[config.mk]
export PLATFORM = ihp-sg13g2
export DESIGN_NAME = sfifo_wr_arbiter_flat
export DESIGN_NICKNAME = d
export VERILOG_FILES = /design/src/rtl/sfifo_wr_arbiter_if.sv /design/src/rtl/sfifo_wr_arbiter.sv /design/src/flat_wrapper.sv
export SDC_FILE = /design/constraint.sdc
export NUM_CORES = 1
export LEC_CHECK = 0
export BUFFER_PORTS_ARGS = -buffer_cell sg13g2_buf_4
export CAP_MARGIN = 20
export CORE_AREA = 20 20 83 86
export DETAILED_ROUTE_END_ITERATION = 10
export DIE_AREA = 0 0 103 106
export GPL_TIMING_DRIVEN = 0
export MAX_ROUTING_LAYER = Metal4
export PLACE_DENSITY = 0.66
export SYNTH_ARGS = -nofsm -noshare
export SYNTH_HDL_FRONTEND = slang
export SYNTH_SLANG_ARGS = --single-unit
[constraint.sdc]
create_clock -name clk -period 1.3 [get_ports clk]
set_clock_uncertainty 0.1 [all_clocks]
set_input_delay 0.195 -clock clk [delete_from_list [all_inputs] [get_ports clk]]
set_output_delay 0.195 -clock clk [all_outputs]
set_load 0.005 [all_outputs]
[src/rtl/sfifo_wr_arbiter_if.sv]
// Write-side bundle shared by N producers, the write arbiter and one SFIFO write port.
// The arbiter takes the slave view; the producer/FIFO side takes the master view.
interface sfifo_wr_arbiter_if #(
    parameter int N     = 4,
    parameter int WIDTH = 8
);
    logic [N-1:0]         req_valid;
    logic [N*WIDTH-1:0]   req_data;
    logic [N-1:0]         req_ready;
    logic                 fifo_full;
    logic                 fifo_wr_en;
    logic [WIDTH-1:0]     fifo_data_in;
    logic                 busy;
    logic [$clog2(N)-1:0] grant_id;

    modport master (
        output req_valid, req_data, fifo_full,
        input  req_ready, fifo_wr_en, fifo_data_in, busy, grant_id
    );

    modport slave (
        input  req_valid, req_data, fifo_full,
        output req_ready, fifo_wr_en, fifo_data_in, busy, grant_id
    );
endinterface

[src/rtl/sfifo_wr_arbiter.sv]
// Round-robin burst arbiter steering one of N valid/ready producers onto a FIFO write port.
// A grant lasts up to MAX_BURST beats; an IDLE cycle always separates consecutive grants.
module sfifo_wr_arbiter #(
    parameter int N         = 4,
    parameter int WIDTH     = 8,
    parameter int MAX_BURST = 4
) (
    input  logic             clk,
    input  logic             rst,
    sfifo_wr_arbiter_if.slave bus
);
    localparam int IDW = $clog2(N);
    localparam int CW  = $clog2(MAX_BURST + 1);
    localparam logic [IDW-1:0] LAST_RST = IDW'(N - 1);
    localparam logic [CW-1:0]  CNT_LAST = CW'(MAX_BURST - 1);

    typedef enum logic {IDLE = 1'b0, GRANT = 1'b1} state_t;

    state_t         state, state_nxt;
    logic [IDW-1:0] owner, owner_nxt;
    logic [IDW-1:0] last, last_nxt;
    logic [CW-1:0]  beat_cnt, beat_cnt_nxt;

    logic             own_valid;
    logic [WIDTH-1:0] own_data;
    logic             transfer;
    logic             rr_hit;
    logic [IDW-1:0]   rr_pick;

    // NOTE: sequential state uses non-blocking assignments so every register samples pre-edge values.
    always_ff @(posedge clk or posedge rst) begin
        if (rst) begin
            state    <= IDLE;
            owner    <= '0;
            last     <= LAST_RST;
            beat_cnt <= '0;
        end else begin
            state    <= state_nxt;
            owner    <= owner_nxt;
            last     <= last_nxt;
            beat_cnt <= beat_cnt_nxt;
        end
    end

    // NOTE: every combinational output gets a default before any branch so no latch is inferred.
    always_comb begin
        own_valid = 1'b0;
        own_data  = '0;
        for (int i = 0; i < N; i++) begin
            if (owner == IDW'(i)) begin
                own_valid = bus.req_valid[i];
                own_data  = bus.req_data[i*WIDTH +: WIDTH];
            end
        end
    end

    // Scan last+1, last+2, ... mod N; walking k downwards lets the nearest requester win.
    always_comb begin
        rr_hit  = 1'b0;
        rr_pick = '0;
        for (int k = N; k >= 1; k--) begin
            for (int i = 0; i < N; i++) begin
                if (bus.req_valid[i] && ((int'(last) + k) % N == i)) begin
                    rr_hit  = 1'b1;
                    rr_pick = IDW'(i);
                end
            end
        end
    end

    assign transfer = (state == GRANT) && own_valid && !bus.fifo_full;

    always_comb begin
        state_nxt    = state;
        owner_nxt    = owner;
        last_nxt     = last;
        beat_cnt_nxt = beat_cnt;
        case (state)
            IDLE: begin
                if (rr_hit) begin
                    state_nxt    = GRANT;
                    owner_nxt    = rr_pick;
                    beat_cnt_nxt = '0;
                end
            end
            GRANT: begin
                if (transfer) beat_cnt_nxt = beat_cnt + 1'b1;
                // A full-FIFO stall with valid held keeps the grant and the count.
                if (!own_valid || (transfer && beat_cnt == CNT_LAST)) begin
                    state_nxt = IDLE;
                    last_nxt  = owner;
                end
            end
        endcase
    end

    always_comb begin
        bus.req_ready    = '0;
        bus.fifo_wr_en   = 1'b0;
        bus.fifo_data_in = '0;
        if (state == GRANT) begin
            for (int i = 0; i < N; i++) begin
                if (owner == IDW'(i)) bus.req_ready[i] = !bus.fifo_full;
            end
            bus.fifo_wr_en   = own_valid && !bus.fifo_full;
            bus.fifo_data_in = own_data;
        end
    end

    assign bus.busy     = (state == GRANT);
    assign bus.grant_id = owner;
endmodule

[src/flat_wrapper.sv]
// flat-port wrapper written by rule: the top's interface ports become plain ports
module sfifo_wr_arbiter_flat 
#(
    parameter int N         = 4,
    parameter int WIDTH     = 8,
    parameter int MAX_BURST = 4
)
  (clk, rst, bus_req_valid, bus_req_data, bus_fifo_full, bus_req_ready, bus_fifo_wr_en, bus_fifo_data_in, bus_busy, bus_grant_id);
  sfifo_wr_arbiter_if #(.N(N), .WIDTH(WIDTH)) bus_i ();
  input  logic clk;
  input  logic rst;
  input wire logic [$bits(bus_i.req_valid)-1:0] bus_req_valid;
  input wire logic [$bits(bus_i.req_data)-1:0] bus_req_data;
  input wire logic [$bits(bus_i.fifo_full)-1:0] bus_fifo_full;
  output wire logic [$bits(bus_i.req_ready)-1:0] bus_req_ready;
  output wire logic [$bits(bus_i.fifo_wr_en)-1:0] bus_fifo_wr_en;
  output wire logic [$bits(bus_i.fifo_data_in)-1:0] bus_fifo_data_in;
  output wire logic [$bits(bus_i.busy)-1:0] bus_busy;
  output wire logic [$bits(bus_i.grant_id)-1:0] bus_grant_id;
  assign bus_i.req_valid = bus_req_valid;
  assign bus_i.req_data = bus_req_data;
  assign bus_i.fifo_full = bus_fifo_full;
  assign bus_req_ready = bus_i.req_ready;
  assign bus_fifo_wr_en = bus_i.fifo_wr_en;
  assign bus_fifo_data_in = bus_i.fifo_data_in;
  assign bus_busy = bus_i.busy;
  assign bus_grant_id = bus_i.grant_id;
  sfifo_wr_arbiter #(.N(N), .WIDTH(WIDTH), .MAX_BURST(MAX_BURST)) u_core (.clk(clk), .rst(rst), .bus(bus_i));
endmodule
==> results of run 1 <==
[logic make-up after synthesis]
family / share of synthesized area, %
AO/OA/AOI/OAI: 7.55
flip-flops: 28.1
multiplexers: 28.4
AND/OR/NAND/NOR: 30.7
buffers and inverters: 5.21
[worst paths after layout]
path / startpoint / end / slack, ns / depth (start not counted)
max: u_core.bus.grant_id[0]$_DFFE_PP0P_ / bus_fifo_data_in[6] / 0.07 / 6
min: bus_req_valid[2] / u_core.bus.grant_id[0]$_DFFE_PP0P_ / 0.17 / 3
max in group asynchronous: rst / u_core.beat_cnt[2]$_DFFE_PP0P_ / 0.75 / 2
min reg2reg: u_core.beat_cnt[1]$_DFFE_PP0P_ / u_core.beat_cnt[1]$_DFFE_PP0P_ / 0.24 / 1
max reg2reg: u_core.bus.grant_id[1]$_DFFE_PP0P_ / u_core.beat_cnt[0]$_DFFE_PP0P_ / 0.25 / 4
min in group asynchronous: rst / u_core.bus.grant_id[1]$_DFFE_PP0P_ / 0.32 / 2
[routing by layer]
metal / wire, µm / up-vias
Metal1: - / 463
Metal2: 1980 / 393
Metal3: 2280 / 18
Metal4: 82 / 0
Metal5: 0 / -
[layout make-up]
| cell class | count | share of cell area [%] |
|---|---|---|
| Multi-Input combinational cell | 69 | 40.2 |
| Timing Repair Buffer | 63 | 38.2 |
| Sequential cell | 8 | 17.0 |
| Buffer | 3 | 1.73 |
| Inverter | 7 | 1.65 |
| Clock buffer | 3 | 1.18 |
[power breakdown]
group          internal (mW)  switching (mW)
Combinational          0.789           0.426
Sequential             0.484          0.0825
Clock                 0.0457          0.0545
[worst max-delay path: cells and delay by family, from the launching register on]
family	cells	cell delay, ns
flops	1	0.21
mux	1	0.13
simple gates	1	0.08
buf+inv	4	0.35
[registers in the layout (all words and copies together), names as in the netlist]
| register | flops |
|---|---|
| u_core.last | 2 |
| u_core.bus.grant_id | 2 |
| u_core.beat_cnt | 3 |
| u_core.bus.busy | 1 |
[cells in the final DEF (no fill, tap or decap), drive strengths merged]
master | netlist | routed
a21o | 3 | 3
a21oi | 2 | 2
a22oi | 2 | 2
and2 | 9 | 9
and3 | 1 | 1
buf | 4 | 69
dfrbpq | 8 | 8
inv | 7 | 7
mux2 | 5 | 5
mux4 | 8 | 8
nand2 | 7 | 7
nand2b | 6 | 6
nand3 | 3 | 3
nand3b | 1 | 1
nand4 | 1 | 1
nor2 | 6 | 6
nor2b | 2 | 2
nor3 | 6 | 6
nor4 | 2 | 2
o21ai | 3 | 3
or2 | 2 | 2
[repair_timing]
item,CTS,global route
pin swaps,0,2
resized for setup,7,3
hold buffers,0,0
setup buffers,0,6
endpoints found under the setup margin,10,7
==> results.json, run 1 <==
{
  "yosysWarnings": 1,
  "hold_path.class": "primary input to flop",
  "total_leakage_power_nw": 115,
  "drtPass1Iterations": 4,
  "synth_common_cells": "9 x and2_1, 8 x dfrbpq_1, 8 x mux4_1",
  "fin_ws_ns": 0.0710,
  "syn_nets": 127,
  "antenna_found_initial": 0,
  "grt_pass1_vias": 904,
  "worst_hold_slack_ns": 0.175,
  "relSlewSlack_pct": 91.1,
  "path_clk_slew_ns": 0.05,
  "yosysSeqAreaShare_pct": 28.1,
  "die_w_um": 103,
  "status": "finished clean",
  "placed_area_mm2": 0.00220,
  "die_y_um": 106,
  "antennaDiodeCount": 0,
  "slowest_stage": "dfrbpq_1",
  "cts_tree": "done",
  "cts_buffers": 3,
  "vias": 874,
  "synthCells": 88,
  "worstPathMaxFanout": 8,
  "multi_input_area_um2": 929,
  "crit_path_end_kind": "primary output",
  "synthFlopType": "dfrbpq_1",
  "use_metal2_pct": 12.5,
  "power.density_mw_per_mm2": 814,
  "drv_fanout": 0,
  "cp_cell_sequence": "buf_8 > buf_2 > buf_8 > mux4_1 > and2_1 > buf_4",
  "place.gp.congestion": 0.749,
  "top_usage_layer": "Metal2",
  "initial_core_util_pct": 36.9,
  "clk-insertion-delay-late_ns": 0.16,
  "use_metal3_pct": 9.64,
  "synth-seq-cells": 8,
  "pre_cts_ws_ns": -0.133,
  "cts_buffer_depth": 2,
  "syn_area_per_cell_um2": 15.8,
  "synth_cell_types": 25,
  "cts.sinks": 8,
  "wl_per_cell_um": 28.4,
  "dieArea_mm2": 0.0109,
  "cp_common_cell": "buf_8",
  "drt_iter0_drc": 34,
  "port_buffers": 54,
  "start_kind": "flop",
  "min_period_over_period_pct": 94.5,
  "synth_area_leaders": "dfrbpq_1 28%, mux4_1 22%, mux2_1 6.5%",
  "rows": 16,
  "final_hold_viol_count": 0,
  "tightestPinTransition_ns": 0.222,
  "register_area_um2": 394,
  "grt_max_degree": 9,
  "groute.usage.overall_pct": 7.65,
  "timing.fmax_mhz": 814,
  "synth_top_area_share_pct": 28.1,
  "wirelength_mm": 4.34,
  "metal4_usage_pct": 0,
  "grt_pass1_wl_mm": 6.29,
  "dp_hpwl_mm": 3.77,
  "slowest_delay_ns": 0.21,
  "finalNonFillerCells": 153,
  "drc": 0,
  "ir_drop_uv": 5740,
  "overflow": 0,
  "yosys.cell_count.top_type": "and2_1",
  "report.power.total_mw": 1.88,
  "cap_violations": 0,
  "area.growth.synth_to_final_pct": 65.9,
  "arrival_ns": 0.93,
  "core-area_mm2": 0.00377,
  "finalSetupTns_ns": 0,
  "required_ns": 1.00,
  "maxSlewViolCount": 0,
  "final_area_mm2": 0.00231,
  "syn_area_mm2": 0.00139,
  "ios": 55,
  "path_class": "flop to primary output",
  "drive_gt1_share_pct": 43.1,
  "nFillCells": 188,
  "finish.utilization_pct": 61.3,
  "period_minus_slack_ns": 1.23,
  "cts-root-buf": "buf_2",
  "dpl.cell_count": 145,
  "htree_levels": 1,
  "setup_viol": 0,
  "n_tap_cell": 0,
  "antenna_left": 0,
  "nets": 194,
  "vias_per_cell": 5.71,
  "synth_top_cell_by_area": "dfrbpq_1"
}
No activity file was read; power rests on OpenSTA's default activity.
==> run 2: changes to the inputs <==
--- a/config.mk
+++ b/config.mk
@@ -7,9 +7,9 @@
 export LEC_CHECK = 0
 export BUFFER_PORTS_ARGS = -buffer_cell sg13g2_buf_4
 export CAP_MARGIN = 20
-export CORE_AREA = 20 20 83 86
+export CORE_AREA = 22 22 85 88
 export DETAILED_ROUTE_END_ITERATION = 10
-export DIE_AREA = 0 0 103 106
+export DIE_AREA = 0 0 107 110
 export GPL_TIMING_DRIVEN = 0
 export MAX_ROUTING_LAYER = Metal4
 export PLACE_DENSITY = 0.66
==> run 2 against run 1 <==
Against the previous run:
- sequential share of layout area about the same
- worst setup slack worse by 0.011 ns
- die area is 7.8% higher
- final cell count shrank 0.65%
- count of clock-buffer cells in the layout unchanged
- first-iteration DRC count fell by 15%
- register-to-register slack worse by 0.07 ns
- sequential cell count unchanged
- clock power down 6%
- non-clock buffer count is 1 lower
- global-route usage barely moved
- critical endpoint is now bus_fifo_data_in[2]
- largest cell class unchanged
- largest power group unchanged
==> results.json, run 2 (synthesized netlist as in run 1, its figures left out) <==
{
  "ir_drop_uv": 7800,
  "cts_buffers": 3,
  "period_minus_slack_ns": 1.24,
  "antenna_found_initial": 0,
  "drtPass1Iterations": 4,
  "timing.fmax_mhz": 806,
  "total_leakage_power_nw": 127,
  "min_period_over_period_pct": 95.4,
  "power.density_mw_per_mm2": 806,
  "path_class": "flop to primary output",
  "drt_iter0_drc": 29,
  "setup_viol": 0,
  "die_w_um": 107,
  "dp_hpwl_mm": 3.88,
  "core-area_mm2": 0.00404,
  "cap_violations": 0,
  "status": "finished clean",
  "dr.max_layer_used": "Metal4",
  "reg2reg_depth": 5,
  "wl_metal4_um": 78,
  "top_register": "u_core.beat_cnt",
  "slowest_delay_ns": 0.27,
  "drive_gt1_share_pct": 42.8,
  "antennaDiodeCount": 0,
  "htree_levels": 1,
  "switching_share_pct": 29.4,
  "register_area_um2": 394,
  "cts_buffer_depth": 2,
  "initial_core_util_pct": 34.5,
  "nFillCells": 234,
  "worst_hold_slack_ns": 0.183,
  "grt_max_degree": 9,
  "cts-root-buf": "buf_2",
  "intPower_mw": 1.31,
  "overflow": 0,
  "maxSlewViolCount": 0,
  "grt_pass1_wl_mm": 6.74,
  "largest_reg_flops": 3,
  "wl_metal3_mm": 2.34,
  "pwr-share-seq_pct": 31.4,
  "switchingPower_mw": 0.547,
  "slowest_stage": "dfrbpq_2",
  "drc": 0,
  "ios": 55,
  "cp_cell_sequence": "buf_8 > mux4_1 > and2_1 > buf_4",
  "wirelength_mm": 4.47,
  "n_tap_cell": 0,
  "final_common_cell": "buf_4",
  "hold_depth": 3,
  "pwr-share-clk_pct": 5.0,
  "vias_per_cell": 5.54,
  "tightestPinTransition_ns": 0.227,
  "drv_fanout": 0,
  "final_hold_viol_count": 0,
  "die_y_um": 110,
  "wirelength_metal2_mm": 2.06,
  "nets": 193,
  "cts_tree": "done",
  "cts-hold-fix-buffers": 0,
  "place.gp.congestion": 0.763,
  "antenna_left": 0,
  "groute.usage.overall_pct": 7.60,
  "start_kind": "flop",
  "cts.sinks": 8,
  "crit_path_end_kind": "primary output",
  "arrival_ns": 0.95,
  "port_buffers": 54,
  "relSlewSlack_pct": 91.0,
  "grt_pass1_vias": 944,
  "area.growth.synth_to_final_pct": 65.6,
  "mostFrequentLayoutCells": "55 x buf_4, 9 x and2_1, 8 x mux4_1",
  "multi_input_area_um2": 929,
  "clk-insertion-delay-late_ns": 0.15,
  "finalSetupTns_ns": 0,
  "worstPathMaxFanout": 8,
  "dieArea_mm2": 0.0118,
  "wl_per_cell_um": 29.4,
  "vias": 842,
  "required_ns": 1.00,
  "rsz0062_at_grt": "false",
  "hold_path.class": "primary input to flop",
  "path_clk_slew_ns": 0.04,
  "report.power.total_mw": 1.86,
  "rows": 17,
  "comb_power_share_pct": 63.6
}
run 2: changes by cell type in the layout (fill, tap and decap cells not counted), sizes merged:
cell,change
buf,-1
run 2: layout make-up:
class                           count  share of cell area (%)
Multi-Input combinational cell     69                    40.3
Timing Repair Buffer               62                    37.9
Sequential cell                     8                    17.1
Buffer                              3                    1.97
Inverter                            7                    1.65
Clock buffer                        3                    1.18
run 2: worst paths after layout:
path	end	slack, ns	startpoint
worst max-delay path	bus_fifo_data_in[2]	0.06	u_core.bus.grant_id[1]$_DFFE_PP0P_
worst min-delay path	u_core.bus.grant_id[0]$_DFFE_PP0P_	0.18	bus_req_valid[2]
worst max register to register	u_core.beat_cnt[1]$_DFFE_PP0P_	0.18	u_core.bus.grant_id[1]$_DFFE_PP0P_
worst min register to register	u_core.beat_cnt[2]$_DFFE_PP0P_	0.24	u_core.beat_cnt[2]$_DFFE_PP0P_
max in group asynchronous	u_core.bus.grant_id[0]$_DFFE_PP0P_	0.75	rst
min in group asynchronous	u_core.last[0]$_DFFE_PP1P_	0.32	rst
run 2: worst max-delay path, delay by kind of cell (launching register included):
family                 cells  cell delay (ns)
buffers and inverters      2             0.21
flip-flops                 1             0.27
AND/OR/NAND/NOR            1             0.08
multiplexers               1             0.23
run 2: power by group through the flow:
stage | Combinational [mW] | Clock, mW | Sequential [mW]
floorplan | 0.677 | 0 | 0.545
global placement | 1.09 | 0 | 0.565
detailed placement | 1.13 | 0 | 0.570
CTS | 1.17 | 0.0940 | 0.583
global route | 1.27 | 0.104 | 0.600
finish | 1.18 | 0.0940 | 0.584
run 2: metrics by stage:
| step | area (µm²) | util [%] | std cells | setup WS [ns] |
|---|---|---|---|---|
| global placement | 2180 | 53.9 | 142 | 0.0858 |
| floorplan | 1390 | - | 88 | 0.231 |
| detailed placement | 2200 | 54.4 | 145 | -0.165 |
| finish | 2310 | 57.1 | 152 | 0.0595 |
| global route | 2310 | 57.1 | 152 | 0.00963 |
| CTS | 2260 | 55.9 | 147 | 0.0327 |
run 2: metal layers:
layer | GRT usage, % | vias to the layer above
Metal1 | - | 456
Metal2 | 12.4 | 372
Metal3 | 9.81 | 14
Metal4 | 0 | 0
Metal5 | - | -
run 2: what timing repair did:
item                                    in CTS  in global routing
resized for setup                            8                  2
pin swaps                                    0                  2
cloned                                       0                  0
endpoints found under the setup margin       9                  5
setup buffers                                0                  5
hold endpoints to repair                     0                  0
==> run 3: changes to the inputs <==
--- a/config.mk
+++ b/config.mk
@@ -7,12 +7,13 @@
 export LEC_CHECK = 0
 export BUFFER_PORTS_ARGS = -buffer_cell sg13g2_buf_4
 export CAP_MARGIN = 20
-export CORE_AREA = 22 22 85 88
+export CORE_AREA = 18 18 81 84
 export DETAILED_ROUTE_END_ITERATION = 10
-export DIE_AREA = 0 0 107 110
+export DIE_AREA = 0 0 99 102
 export GPL_TIMING_DRIVEN = 0
 export MAX_ROUTING_LAYER = Metal4
 export PLACE_DENSITY = 0.66
+export RECOVER_POWER = 50
 export SYNTH_ARGS = -nofsm -noshare
 export SYNTH_HDL_FRONTEND = slang
 export SYNTH_SLANG_ARGS = --single-unit
==> constraint.sdc (replaced) <==
create_clock -name clk -period 1.3 [get_ports clk]
set_clock_uncertainty 0.1 [all_clocks]
set_input_delay 0.065 -clock clk [delete_from_list [all_inputs] [get_ports clk]]
set_output_delay 0.065 -clock clk [all_outputs]
set_load 0.005 [all_outputs]
==> run 3 against run 2 <==
Against the previous run:
- final area fell by 2.8%
- sequential cell count did not move
- count of clock-buffer cells in the layout did not move
- non-clock buffer count is 4 lower
- register-to-register slack improved by 0.05 ns
- final cell count fell by 2.6%
- global-route usage is 0.46 points higher
- critical path depth is 1 higher
- largest power group unchanged
- first-iteration DRC count grew 72%
==> results.json, run 3 (synthesized netlist as in run 1, its figures left out) <==
{
  "drv_fanout": 0,
  "rows": 17,
  "groute.usage.overall_pct": 8.06,
  "die_y_um": 102,
  "finalNonFillerCells": 148,
  "timing.fmax_mhz": 845,
  "n_tap_cell": 0,
  "cts_tree": "done",
  "dpl.cell_count": 145,
  "final_common_cell": "buf_4",
  "total_leakage_power_nw": 128,
  "top_register": "u_core.beat_cnt",
  "die_w_um": 99,
  "pre_cts_ws_ns": -0.0393,
  "core-area_mm2": 0.00401,
  "vias": 834,
  "crit_path_end_kind": "primary output",
  "vias_per_cell": 5.64,
  "tightestPinTransition_ns": 0.234,
  "clk-insertion-delay-late_ns": 0.15,
  "setup_viol": 0,
  "mostFrequentLayoutCells": "52 x buf_4, 9 x and2_1, 8 x mux4_1",
  "fin_ws_ns": 0.117,
  "cts_buffers": 3,
  "required_ns": 1.13,
  "drtPass1Iterations": 4,
  "power.density_mw_per_mm2": 801,
  "grt_max_degree": 9,
  "largest_reg_flops": 3,
  "cts_resized": 4,
  "antenna_left": 0,
  "drive_gt1_share_pct": 41.2,
  "arrival_ns": 1.02,
  "period_minus_slack_ns": 1.18,
  "post-cts-setup-buffers": 0,
  "antenna_found_initial": 0,
  "nets": 189,
  "rsz0062_at_grt": "false",
  "maxSlewViolCount": 0,
  "min_period_over_period_pct": 91.0,
  "status": "finished clean",
  "path_clk_slew_ns": 0.05,
  "area.growth.synth_to_final_pct": 60.9,
  "htree_levels": 1,
  "initial_core_util_pct": 34.8,
  "dp_hpwl_mm": 3.59,
  "finish.utilization_pct": 55.9,
  "start_kind": "flop",
  "grt_pass1_wl_mm": 6.35,
  "wirelength_mm": 4.12,
  "worstPathMaxFanout": 8,
  "drt_iter0_drc": 50,
  "ir_drop_uv": 7990,
  "grt_pass1_vias": 919,
  "final_area_mm2": 0.00224,
  "place.gp.congestion": 0.590,
  "hold_path.class": "primary input to flop",
  "dieArea_mm2": 0.0101,
  "wl_per_cell_um": 27.9,
  "rrSetupSlack_ns": 0.23,
  "cts.sinks": 8,
  "cts-root-buf": "buf_2",
  "finalSetupTns_ns": 0,
  "cap_violations": 0,
  "cts_buffer_depth": 2,
  "cts-hold-fix-buffers": 0,
  "antennaDiodeCount": 0,
  "slowest_delay_ns": 0.24,
  "port_buffers": 54,
  "slowest_stage": "dfrbpq_2",
  "final_hold_viol_count": 0,
  "cp_cell_sequence": "buf_2 > buf_8 > mux4_1 > and2_1 > buf_4",
  "ios": 55,
  "overflow": 0,
  "placed_area_mm2": 0.00220,
  "drc": 0,
  "path_class": "flop to primary output",
  "relSlewSlack_pct": 90.7
}
## run 3: through the flow
stage                     power, mW  hold WS [ns]
after floorplan                1.22        0.0931
after global placement         1.66         0.194
after detailed placement       1.70         0.200
after CTS                      1.81        0.0387
after global routing           1.93        0.0314
final                          1.80        0.0415
## run 3: path summary, 6_finish.rpt
path	start	depth (start not counted)	endpoint
setup / recovery	u_core.bus.grant_id[1]$_DFFE_PP0P_	5	bus_fifo_data_in[5]
hold / removal	bus_req_valid[2]	3	u_core.bus.grant_id[0]$_DFFE_PP0P_
setup reg to reg	u_core.bus.grant_id[1]$_DFFE_PP0P_	4	u_core.last[1]$_DFFE_PP1P_
hold reg to reg	u_core.beat_cnt[2]$_DFFE_PP0P_	1	u_core.beat_cnt[2]$_DFFE_PP0P_
max in group asynchronous	rst	2	u_core.beat_cnt[0]$_DFFE_PP0P_
min in group asynchronous	rst	2	u_core.bus.grant_id[1]$_DFFE_PP0P_
## run 3: final cells by class
class | count | area (µm²)
buffer | 4 | 32.7
clock buffer | 3 | 27.2
fill | 236 | 1770
inverter | 7 | 38.1
multi-input combinational | 69 | 922
sequential | 8 | 394
timing repair buffer | 57 | 829
## run 3: critical path, delay by kind of cell (launching register included)
| family | cells | cell delay, ns |
|---|---|---|
| buffers and inverters | 3 | 0.30 |
| flip-flops | 1 | 0.24 |
| multiplexers | 1 | 0.23 |
| AND/OR/NAND/NOR | 1 | 0.09 |
## run 3: metal layers
metal,global-route usage [%],up-vias,wire (µm)
Metal3,7.13,13,1340
Metal4,0,0,63
Metal5,-,-,0
Metal2,17.3,373,2720
Metal1,-,448,-
## run 3: power by group
| part | internal (mW) | switching (mW) |
|---|---|---|
| combinational | 0.732 | 0.406 |
| clock | 0.0456 | 0.0511 |
| sequential | 0.484 | 0.0777 |
